$ cat src/rtl/led_matrix_scan_pkg.sv
// Shared flappy-bird display definitions: default field size, FSM encodings
// and the bitmap indexing convention used by the action and display stages.
package led_matrix_scan_pkg;

    localparam int GS_DEF = 8;

    typedef enum logic [1:0] {
        ST_IDLE     = 2'd0,
        ST_SCAN     = 2'd1,
        ST_DONE     = 2'd2,
        ST_WAIT_LOW = 2'd3
    } scan_state_t;

    typedef enum logic [1:0] {
        SEQ_INPUT   = 2'd0,
        SEQ_ACTION  = 2'd1,
        SEQ_DISPLAY = 2'd2
    } seq_state_t;

    // Pixel (row r, column c) lives at bit r*GS+c of the field bitmap.
    function automatic int pix_idx(input int r, input int c, input int gs);
        return r * gs + c;
    endfunction

endpackage

$ cat src/rtl/led_matrix_scan_dwell_timer.sv
// Per-row dwell counter. zero_o reports that the count loaded at the next
// edge is zero (blank slot); wrap_o pulses on the last count of a row.
module scan_dwell_timer #(
    parameter int DWELL_W = 14
) (
    input  logic clk_i,
    input  logic reset_i,
    input  logic clr_i,
    input  logic en_i,
    output logic zero_o,
    output logic wrap_o
);

    logic [DWELL_W-1:0] cnt_q;

    always_ff @(posedge clk_i) begin
        if (reset_i || clr_i) begin
            cnt_q <= '0;
        end else if (en_i) begin
            cnt_q <= cnt_q + 1'b1;
        end
    end

    assign wrap_o = en_i && (&cnt_q);
    assign zero_o = clr_i || wrap_o || (!en_i && (cnt_q == '0));

endmodule

$ cat src/rtl/led_matrix_scan.sv
// Row-multiplexed driver for the LED matrix: snapshots the field, scans it
// for FRAMES passes with a blank anti-ghosting slot per row, then pulses done.
module led_matrix_scan
    import led_matrix_scan_pkg::*;
#(
    parameter int GS      = GS_DEF,
    parameter int DWELL_W = 14,
    parameter int FRAMES  = 4
) (
    input  logic             clk_i,
    input  logic             reset_i,
    input  logic             e_disp_i,
    input  logic [GS*GS-1:0] matrix_i,
    output logic [GS-1:0]    col_val_o,
    output logic [GS-1:0]    row_val_o,
    output logic             d_disp_o
);

    localparam int ROW_W = (GS > 1) ? $clog2(GS) : 1;
    localparam int FRM_W = $clog2(FRAMES) + 1;

    scan_state_t        state_q, state_d;
    logic [ROW_W-1:0]   row_q, row_d;
    logic [FRM_W-1:0]   frame_q, frame_d;
    logic [GS*GS-1:0]   snap_q, snap_d;
    logic [GS-1:0]      row_oh_d, col_d;
    logic               done_d;
    logic               lit_d;
    logic               dwell_clr, dwell_en, dwell_zero, dwell_wrap;

    assign dwell_clr = (state_q == ST_IDLE) && e_disp_i;
    assign dwell_en  = (state_q == ST_SCAN);

    scan_dwell_timer #(
        .DWELL_W (DWELL_W)
    ) u_dwell (
        .clk_i   (clk_i),
        .reset_i (reset_i),
        .clr_i   (dwell_clr),
        .en_i    (dwell_en),
        .zero_o  (dwell_zero),
        .wrap_o  (dwell_wrap)
    );

    always_comb begin
        state_d = state_q;
        row_d   = row_q;
        frame_d = frame_q;
        snap_d  = snap_q;
        unique case (state_q)
            ST_IDLE: begin
                if (e_disp_i) begin
                    state_d = ST_SCAN;
                    row_d   = '0;
                    frame_d = '0;
                    snap_d  = matrix_i;
                end
            end
            ST_SCAN: begin
                if (!e_disp_i) begin
                    state_d = ST_IDLE;
                end else if (dwell_wrap) begin
                    if (row_q == ROW_W'(GS - 1)) begin
                        row_d   = '0;
                        frame_d = frame_q + 1'b1;
                        if (frame_q == FRM_W'(FRAMES - 1)) begin
                            state_d = ST_DONE;
                        end
                    end else begin
                        row_d = row_q + 1'b1;
                    end
                end
            end
            ST_DONE: begin
                state_d = ST_WAIT_LOW;
            end
            ST_WAIT_LOW: begin
                if (!e_disp_i) begin
                    state_d = ST_IDLE;
                end
            end
            default: begin
                state_d = ST_IDLE;
            end
        endcase
    end

    // Outputs are registered from the next-cycle slot so they line up with it.
    always_comb begin
        lit_d    = (state_d == ST_SCAN) && !dwell_zero;
        done_d   = (state_d == ST_DONE);
        row_oh_d = '0;
        col_d    = '0;
        if (lit_d) begin
            row_oh_d[row_d] = 1'b1;
            col_d           = snap_d[pix_idx(int'(row_d), 0, GS) +: GS];
        end
    end

    always_ff @(posedge clk_i) begin
        if (reset_i) begin
            state_q   <= ST_IDLE;
            row_q     <= '0;
            frame_q   <= '0;
            snap_q    <= '0;
            row_val_o <= '0;
            col_val_o <= '0;
            d_disp_o  <= 1'b0;
        end else begin
            state_q   <= state_d;
            row_q     <= row_d;
            frame_q   <= frame_d;
            snap_q    <= snap_d;
            row_val_o <= row_oh_d;
            col_val_o <= col_d;
            d_disp_o  <= done_d;
        end
    end

endmodule

$ cat config.mk
export PLATFORM = asap7
export DESIGN_NAME = led_matrix_scan
export DESIGN_NICKNAME = d
export VERILOG_FILES = /design/src/rtl/led_matrix_scan_pkg.sv /design/src/rtl/led_matrix_scan_dwell_timer.sv /design/src/rtl/led_matrix_scan.sv
export SDC_FILE = /design/constraint.sdc
export NUM_CORES = 1
export LEC_CHECK = 0
export ABC_AREA = 1
export BUFFER_PORTS_ARGS = -buffer_cell BUFx2_ASAP7_75t_R
export CAP_MARGIN = 20
export CORE_UTILIZATION = 33
export CORNER = BC
export DETAILED_ROUTE_END_ITERATION = 10
export GPL_TIMING_DRIVEN = 0
export SYNTH_ARGS = -nofsm -noshare
export SYNTH_HDL_FRONTEND = slang
export SYNTH_HIERARCHICAL = 1
export SYNTH_MINIMUM_KEEP_SIZE = 0
export SYNTH_SLANG_ARGS = --single-unit
$ cat constraint.sdc
# times in ps, capacitances in fF
create_clock -name clk_i -period 320 [get_ports clk_i]
set_clock_uncertainty 10 [all_clocks]
set_input_delay 0 -clock clk_i [delete_from_list [all_inputs] [get_ports clk_i]]
set_output_delay 0 -clock clk_i [all_outputs]
set_load 5 [all_outputs]
---- Word level (Yosys, flattened, before mapping) ----
Index checks and enable logic that the tools add are counted.
word-level totals
  register bits after elaboration ......... 103
  input bits .............................. 67
  output and inout port bits .............. 17
  word-level logic and storage cells ...... 63
cells by class
  $add $sub $neg .......................... 3
  $lt $le $gt $ge ......................... 2
  equal/unequal tests ..................... 11
  shift-type cells ........................ 1
  multiplexer cells ....................... 21
  bitwise gates (word level) .............. 1
  reduce and logical (&&, ||, !) cells .... 16
operators with widths
  cell                                                 count
  2-to-1 mux 64 bit                                    2
  indexed part select 64 x 7 -> 8 bit                  1
  2-to-1 mux 3 bit                                     8
  adder 14 x 1 -> 14 bit, second input constant        1
  zero test 14 bit                                     1
  AND reduction 14 bit                                 1
  2-to-1 mux 2 bit                                     6
  one-hot mux 3 bit (2 select lines)                   2
  inequality test 2 bit, second input constant         4
  one-hot mux 2 bit (4 select lines)                   1
  adder 3 x 1 -> 3 bit, second input constant          2
  == test 2 bit, second input constant                 3
  logical AND 1 bit                                    5
  AND reduction 5 bit                                  1
  == test 2 x 1 -> 1 bit, second input constant        2
  < comparator 3 x 4 -> 1 bit, second input constant   1
  demux 1 bit (select 3 bit)                           1
  == test 3 x 2 -> 1 bit, second input constant        1
  == test 3 bit, second input constant                 1
  >= comparator 3 x 1 -> 1 bit, second input constant  1
  logical OR 1 bit                                     3
  zero test 1 bit                                      2
  zero test 2 bit                                      1
  nonzero test 2 bit                                   1
  other kinds (3)                                      3

---- Depth between registers and ports, before layout ----
Gate-level depths: netlist of run 1.
  depth after elaboration ................. 10
  depth in mapped cells ................... 17
  gate-level depth less buffers ........... 15

---- Hierarchy ----
Netlist of run 1, hierarchy kept.
modules (own cells, without submodules)
  module            instances  cells an instance  area each (um^2)  seq. area each (um^2)
  led_matrix_scan   1          620                74.154            25.952
  scan_dwell_timer  1          83                 10.760            4.082

---- Worst setup path before layout of run 1 ----
No wires, ideal clock.
  path type ............................... register to register
  start point ............................. register state_q[0]
  end point ............................... register row_val_o[6]
  library setup time ...................... 14.2 ps
  data arrival time ....................... 316.4 ps
  required time ........................... 295.8 ps
  setup slack ............................. -20.6 ps
  stages on the path, launching flop included .. 15
  path buffers ............................ 1
  period minus slack after synthesis ...... 340.6 ps
  cells stage by stage .................... DFFHQNx1 NOR2x1 NAND3x2 NOR2x2 NAND3x2 NOR2x1 INVx1 NOR2x1 NAND2x1 AOI21x1 INVx1 AO21x1 BUFx2 NAND2x1 NOR3x1
between the ends
  word-level cells in the longest chain between the ends .. 9
  elaborated cells between the ends (all ways) .. 30
  classes of those cells .................. order compare (2); eq/ne (4); mux (12); bitwise (1); reduce/logical (11)
ends and longest elaborated chain
  what                                                                                             line                                          source
  from (decl)                                                                                      led_matrix_scan.sv:22                         scan_state_t state_q, state_d;
  from (signal assigned)                                                                           led_matrix_scan.sv:110                        state_q <= state_d;
  == test 2 x 1 -> 1 bit (*)                                                                       led_matrix_scan.sv:32                         assign dwell_en = (state_q == ST_SCAN);
  via dwell_en                                                                                     led_matrix_scan.sv:29                         logic dwell_clr, dwell_en, dwell_zero, dwell_wrap;
  logical AND 1 bit (*)                                                                            led_matrix_scan_dwell_timer.sv:24             assign wrap_o = en_i && (&cnt_q);
  via dwell_wrap                                                                                   led_matrix_scan.sv:29
  2-to-1 mux 3 bit / 2-to-1 mux 2 bit (equally long branches)                                      led_matrix_scan.sv:62                         end else if (dwell_wrap) begin
  2-to-1 mux 3 bit / 2-to-1 mux 2 bit (equally long branches)                                      led_matrix_scan.sv:60                         if (!e_disp_i) begin
  one-hot mux 3 bit (2 select lines) / one-hot mux 2 bit (4 select lines) (equally long branches)  led_matrix_scan.sv:50                         unique case (state_q)
  < comparator 3 x 4 -> 1 bit (not written as such) (tied with other cells)                        led_matrix_scan.sv:95                         row_oh_d[row_d] = 1'b1;
  logical AND 1 bit, on equally long branches                                                      led_matrix_scan.sv:95, led_matrix_scan.sv:90
  2-to-1 mux 1 bit (not written as such) / NOT 1 bit (equally long branches)                       -
  demux 1 bit (select 3 bit) / OR reduction 2 bit (equally long branches)                          -
  to (signal assigned)                                                                             led_matrix_scan.sv:114                        row_val_o <= row_oh_d;
  to (decl)                                                                                        led_matrix_scan.sv:15                         output logic [GS-1:0] row_val_o,
The timed path passes the listed nets; every way through them passes the cells marked *.
A chain may end at the register's enable or synchronous reset.

---- Final worst setup path of run 1 ----
  start point ............................. register state_q[1]
  end point ............................... register col_val_o[3]
between the ends
  word-level cells in the longest chain between the ends .. 9
  elaborated cells between the ends (all ways) .. 27
  classes of those cells .................. eq/ne (4); shift (1); mux (11); bitwise (1); reduce/logical (10)
ends and longest elaborated chain
  what                                                                         line                               source
  == test 2 x 1 -> 1 bit (*)                                                   led_matrix_scan.sv:32
  via dwell_en                                                                 led_matrix_scan.sv:29
  logical AND 1 bit (*)                                                        led_matrix_scan_dwell_timer.sv:24
  via dwell_wrap                                                               led_matrix_scan.sv:29
  branches (longest 7 deep; another with indexed part select 64 x 7 -> 8 bit)  -
  to (signal assigned)                                                         led_matrix_scan.sv:115             col_val_o <= col_d;
  to (decl)                                                                    led_matrix_scan.sv:14              output logic [GS-1:0] col_val_o,
Mark *: on every way through the listed nets, which the timed path passes.

==> results.sh, run 1 <==
export IMPL_dp_slack_ps=-27.0
export IMPL_path_common_cell="NOR2x2"
export IMPL_drive_above_1_share_pct=46.7
export IMPL_crit_arrival_ps=342
export IMPL_switching_share_pct=28.2
export IMPL_htree_levels=3
export IMPL_die_w_um=18.0
export IMPL_post_route_period_util_pct=94.7
export IMPL_grt_setup_unrepaired="false"
export IMPL_place_congestion=0.547
export IMPL_path_depth=16
export IMPL_antenna_cells=0
export IMPL_hold_path_class="primary input to flip-flop"
export IMPL_cp_required_ps=359
export IMPL_startpoint_type="flip-flop"
export IMPL_postSynthRegisterBits=103
export IMPL_grt_first_pass_wirelength_um=3020
export IMPL_final_antenna_net_count=0
export IMPL_routedWlPerCell_um=1.63
export IMPL_ys_warn_count=33
export IMPL_ys_seq_area_share_pct=35.4
export IMPL_cts_buffers=9
export IMPL_clock_fmax_ghz=3.30
export IMPL_switching_power_uw=315
export IMPL_core_area_sq_um=255
export IMPL_setup_tns_final_ps=0
export IMPL_ys_types=26
export IMPL_holdPathStages=7
export IMPL_synth_avg_cell_area_sq_um=0.121
export IMPL_start_util_pct=33.3
export IMPL_crit_slowest_cell="DFFHQNx1"
export IMPL_grt_pass1_vias=6380
export IMPL_tightest_slew_ps=67.7
export IMPL_p_int_uw=802
export IMPL_max_clock_path_buffers=2
export IMPL_area_delta_synth_final_pct=36.2
export IMPL_pwr_share_comb_pct=23.8
export IMPL_max_cap_violations=0
export IMPL_drtIter0Drc=33
export IMPL_synth_area_sq_um=84.9
export IMPL_critPathMaxStageDelay_ps=39
export IMPL_die_area_sq_um=325
export IMPL_hold_violations=0
export IMPL_final_cell_area_sq_um=116
export IMPL_seqPwrFrac_pct=46.1
export IMPL_hpwl_um=1350
export IMPL_portBuffers=83
export IMPL_r2r_end="col_val_o[3]$_SDFF_PP0_"
export IMPL_cts_sinks=103
export IMPL_crit_type="flip-flop to flip-flop"
export IMPL_relSlewSlack_pct=78.8
export IMPL_timing_critical_path_max_delay_family="simple AND/OR/NAND/NOR gates"
export IMPL_path_max_fanout=10
export IMPL_setup_viol=0
export IMPL_drc=0
export IMPL_period_minus_slack_ps=303
export IMPL_vias_per_cell=5.75
export IMPL_grtUsageTotal_pct=7.18
export IMPL_firstDrtPassIters=3
export IMPL_worst_slack_ps=16.9
export IMPL_nets=1115
export IMPL_status="finished clean"
export IMPL_maxSlewViolCount=0
export IMPL_worstSetupEndpointType="flip-flop"
export IMPL_power_per_cell_area_mw_per_mm2=9660
export IMPL_rows=59
export IMPL_rr_startpoint="state_q[1]$_SDFF_PP0_"
export IMPL_synthCells=703
export IMPL_clkPwrFrac_pct=30.1
export IMPL_reg2reg_slack_ps=17
export IMPL_grt_overflow=0
export IMPL_cts_root_buf="BUFx4"
export IMPL_wl_um=1900
export IMPL_synth_nets=770
export IMPL_worstPathCellList="BUFx4f > INVx1 > NOR2x2 > NAND3x2 > NOR2x2 > NAND3x2 > NOR2x2 > INVx1 > NOR2x1 > NAND2x1 > NAND2x1 > BUFx2 > OAI21x1 > AOI21x1 > OAI21x1 > AOI21x1"
export IMPL_crit_buf_inv=4
export IMPL_num_vias=6731
export IMPL_place_area_sq_um=94.6
export IMPL_p_leak_nw=71.7
export IMPL_holdPathEnd="snap_q[0]$_SDFF_PP0_"
export IMPL_clk_latency_ps=52
export IMPL_fp_dieH_um=18.0
export IMPL_peakVddDrop_uv=3100
export IMPL_path_clk_slew_ps=22
export IMPL_drt_m2_wl_um=815
export IMPL_io_pin_count=84
export IMPL_grt_max_degree=17
export IMPL_cts_tree="done"
export IMPL_r2r_cells=16
export IMPL_wl_m4_um=98
export IMPL_timing_hold_ws_ps=0.700
export IMPL_wl_m3_um=941
export IMPL_min_delay_start="matrix_i[0]"
power groups by stage:
stage | Combinational, mW | Sequential [mW] | Clock (mW)
after floorplan | 0.157 | 0.534 | 0
after global placement | 0.196 | 0.534 | 0
after detailed placement | 0.197 | 0.534 | 0
after CTS | 0.253 | 0.515 | 0.341
after global routing | 0.279 | 0.516 | 0.356
final | 0.266 | 0.515 | 0.336
stage by stage:
step,cells,util [%],power (mW)
4_1_cts,1118,43.8,1.11
2_1_floorplan,703,-,0.690
6_report,1171,45.4,1.12
3_3_place_gp,904,37.2,0.730
5_1_grt,1171,45.4,1.15
3_5_place_dp,904,37.2,0.731
synthesized netlist by cell type, drive strengths merged:
cell type  count  share of area (%)
OR2            5               0.58
AO221          1               0.17
AND2          73                7.6
AND4           2               0.24
AOI21         52                7.1
OA211          2               0.27
AO21           9               0.93
AND3          13                1.3
NOR3           8                1.5
BUF           42                4.0
DFFHQN       103                 35
NAND2         81                8.6
NOR2          26                3.0
NAND3          3               0.88
OAI21        158                 22
OA21           2               0.24
INV          123                6.4
what timing repair did:
item / in CTS / in global routing
cloned: 2 / 0
setup buffers: 7 / 9
resized for setup: 7 / 2
endpoints found under the hold margin: 87 / 23
pin swaps: 4 / 2
hold buffers: 189 / 44
endpoints found under the setup margin: 17 / 14
worst max-delay path by stage:
stage	startpoint	end	slack, ps
3_3_place_gp	state_q[1]$_SDFF_PP0_	row_val_o[3]$_SDFF_PP0_	-25
6_report	state_q[1]$_SDFF_PP0_	col_val_o[3]$_SDFF_PP0_	17
4_1_cts	state_q[1]$_SDFF_PP0_	col_val_o[6]$_SDFF_PP0_	7
5_1_grt	state_q[1]$_SDFF_PP0_	col_val_o[3]$_SDFF_PP0_	3
3_5_place_dp	state_q[1]$_SDFF_PP0_	row_val_o[3]$_SDFF_PP0_	-27
2_1_floorplan	state_q[1]$_SDFF_PP0_	row_val_o[1]$_SDFF_PP0_	0.3
tightest hold or removal path, delay by kind of cell:
family	cells	cell delay [ps]
AO/OA/AOI/OAI	1	8
buffers and inverters	5	51
AND/OR/NAND/NOR	1	15
logic make-up after synthesis:
logic type	after synthesis	synth area share (%)
flip-flops	103	35.4
AO/OA/AOI/OAI	224	30.5
buffers and inverters	165	10.4
AND/OR/NAND/NOR	211	23.8
registers in the layout (all words and copies together) (netlist names):
register / flops
col_val_o: 8
row_q: 3
snap_q: 64
state_q: 2
row_val_o: 8
u_dwell/cnt_q: 14
frame_q: 3
d_disp_o: 1
cell type report:
class	instances	area, sq um
Buffer	42	3.56
Clock buffer	14	2.01
Clock inverter	2	0.190
Fill cell	1362	139
Inverter	123	5.45
Multi-Input combinational cell	435	46.2
Sequential cell	103	30.0
Tap cell	118	3.44
Timing Repair Buffer	334	24.8
layer usage:
metal	GRT usage (%)	share of wire, %
M7	0	0
M6	0	0
M5	1.73	2.5
M4	1.37	5.1
M3	14.5	49
M2	17.2	43
layout by cell type (no fill, tap or decap), types with 3 or more instances in the layout:
master	n
AND2x2	72
AND3x1	13
AO21x1	8
AOI21x1	52
BUFx2	347
BUFx3	20
BUFx4	9
BUFx4f	4
BUFx6f	7
DFFHQNx1	103
INVx1	119
INVx2	3
NAND2x1	77
NAND2x2	4
NOR2x1	19
NOR2x2	7
NOR3x1	8
OAI21x1	158
OR2x2	3
No activity file was read; power rests on OpenSTA's default activity.
==> inputs of run 2 (changes only) <==
==> constraint.sdc (replaced) <==
# times in ps, capacitances in fF
create_clock -name clk_i -period 280 [get_ports clk_i]
set_clock_uncertainty 10 [all_clocks]
set_input_delay 0 -clock clk_i [delete_from_list [all_inputs] [get_ports clk_i]]
set_output_delay 0 -clock clk_i [all_outputs]
set_load 5 [all_outputs]
==> run 2 against run 1 <==
The run now ends with negative setup slack unresolved. Maximum frequency is 6.9% higher. Sequential share of layout area is 0.70 points lower. Hold slack better by 0.41 ps. Wire length is 4.0% higher. Worst setup slack worse by 20 ps. Sequential power is 14% higher. Register-to-register slack worse by 20 ps. Combinational power is 20% higher. Critical endpoint is now col_val_o[0]$_SDFF_PP0_. Largest power group unchanged. Highest routed layer unchanged.
==> results.sh, run 2 (synthesis results as in run 1) <==
export IMPL_antenna_cells=0
export IMPL_firstDrtPassIters=3
export IMPL_wl_m4_um=134
export IMPL_cts_tree="done"
export IMPL_clk_latency_ps=53
export IMPL_startpoint_type="flip-flop"
export IMPL_maxSlewViolCount=0
export IMPL_grt_overflow=0
export IMPL_period_minus_slack_ps=284
export IMPL_multiInputGateArea_sq_um=46.7
export IMPL_final_common_cell="BUFx2"
export IMPL_htree_levels=3
export IMPL_drtIter0Drc=58
export IMPL_io_pin_count=84
export IMPL_grt_setup_unrepaired="true"
export IMPL_drt_m2_wl_um=825
export IMPL_top_regs="snap_q: 64 flops, u_dwell/cnt_q: 14 flops"
export IMPL_grt_pass1_vias=6526
export IMPL_p_leak_nw=74.9
export IMPL_die_area_sq_um=325
export IMPL_cts_sinks=103
export IMPL_worst_slack_ps=-3.53
export IMPL_status="finished with violations"
export IMPL_tightest_slew_ps=50.8
export IMPL_wl_um=1980
export IMPL_cp_required_ps=311
export IMPL_wl_m3_um=964
export IMPL_reg2reg_slack_ps=-4
export IMPL_power_per_cell_area_mw_per_mm2=11400
export IMPL_post_route_period_util_pct=101
export IMPL_hold_path_class="primary input to flip-flop"
export IMPL_max_clock_path_buffers=2
export IMPL_grt_max_degree=18
export IMPL_routedWlPerCell_um=1.66
export IMPL_dp_slack_ps=-54.5
export IMPL_grtUsageTotal_pct=7.43
export IMPL_final_cell_mix="361 x BUFx2, 158 x OAI21x1, 116 x INVx1"
export IMPL_core_area_sq_um=255
export IMPL_regArea_sq_um=30.1
export IMPL_cts_root_buf="BUFx4"
export IMPL_peakVddDrop_uv=4210
export IMPL_place_congestion=0.567
export IMPL_grt_first_pass_wirelength_um=3080
export IMPL_relSlewSlack_pct=84.1
export IMPL_rows=59
export IMPL_crit_type="flip-flop to flip-flop"
export IMPL_violations="negative setup slack"
export IMPL_cts_buffers=9
export IMPL_portBuffers=83
export IMPL_crit_arrival_ps=314
export IMPL_regMostFlops="snap_q"
export IMPL_setup_viol=4
export IMPL_area_delta_synth_final_pct=40.1
export IMPL_path_max_fanout=5
export IMPL_vias_per_cell=5.80
export IMPL_hpwl_um=1370
export IMPL_clock_fmax_ghz=3.53
export IMPL_nets=1136
export IMPL_finish_utilization_pct=46.7
export IMPL_drc=0
export IMPL_dp_cells=904
export IMPL_n_fill_cell=1352
export IMPL_setup_tns_final_ps=-8.12
export IMPL_largest_register_ffs=64
export IMPL_final_cells=1192
export IMPL_fp_dieH_um=18.0
export IMPL_final_cell_area_sq_um=119
export IMPL_drive_above_1_share_pct=49.2
export IMPL_max_cap_violations=0
export IMPL_final_antenna_net_count=0
export IMPL_hold_violations=0
export IMPL_path_clk_slew_ps=24
export IMPL_num_vias=6909
export IMPL_start_util_pct=33.3
export IMPL_worstSetupEndpointType="flip-flop"
export IMPL_place_area_sq_um=95.0
export IMPL_die_w_um=18.0
## run 2: per-stage QoR
step / hold slack [ps] / total power [mW]
after floorplan: 2.96 / 0.789
after global placement: 20.6 / 0.835
after detailed placement: 20.6 / 0.836
after CTS: -34.4 / 1.34
after global routing: -0.0553 / 1.39
final: 1.11 / 1.35
## run 2: area by class of cell
cell class | count | area share (%)
repair buffers | 356 | 22.3
clock buffers | 14 | 2.03
inverters | 123 | 4.64
multi-input cells | 435 | 39.3
clock inverters | 2 | 0.368
well taps | 118 | 2.89
plain buffers | 41 | 3.20
flip-flops and latches | 103 | 25.3
## run 2: per-layer routing
layer	vias to the layer above	global-route usage, %	part of all wire (%)
M4	53	2.04	6.8
M2	3673	17.4	42
M5	0	1.97	2.7
M6	0	0	0
M7	-	0	0
M1	2934	-	-
M3	249	14.9	49
## run 2: path summary, 6_finish.rpt
check	from	endpoint	cells past startpoint
max	u_dwell/cnt_q[0]$_SDFFE_PP0P_	col_val_o[0]$_SDFF_PP0_	14
min	matrix_i[45]	snap_q[45]$_SDFF_PP0_	7
max reg2reg	u_dwell/cnt_q[0]$_SDFFE_PP0P_	col_val_o[0]$_SDFF_PP0_	14
min reg2reg	u_dwell/cnt_q[11]$_SDFFE_PP0P_	u_dwell/cnt_q[11]$_SDFFE_PP0P_	1
## run 2: timing repair
action                     CTS  global route
hold buffers               188            62
cloned                       3             0
setup endpoints to repair   20            22
hold endpoints to repair    87            25
gates resized for setup     19             7
setup buffers               12             8
pin swaps                    6             4
## run 2: where the power goes
group	internal (mW)	switching, mW	total (mW)	leakage (nW)
clock	0.239	0.208	0.448	2.38
sequential	0.579	0.00861	0.588	16.9
combinational	0.156	0.162	0.318	55.6
## run 2: critical path, cell delays in order (launching register included)
cell	delay (ps)
DFFHQNx2	49
NOR2x2	16
NAND3x2	18
NOR2x2	13
NAND3x2	18
NOR2x2	14
INVx2	11
NOR2x2	12
NAND2x2	14
AOI21x1	12
INVx2	13
AO21x2	25
BUFx6f	19
OAI21x1	11
AOI21x1	12
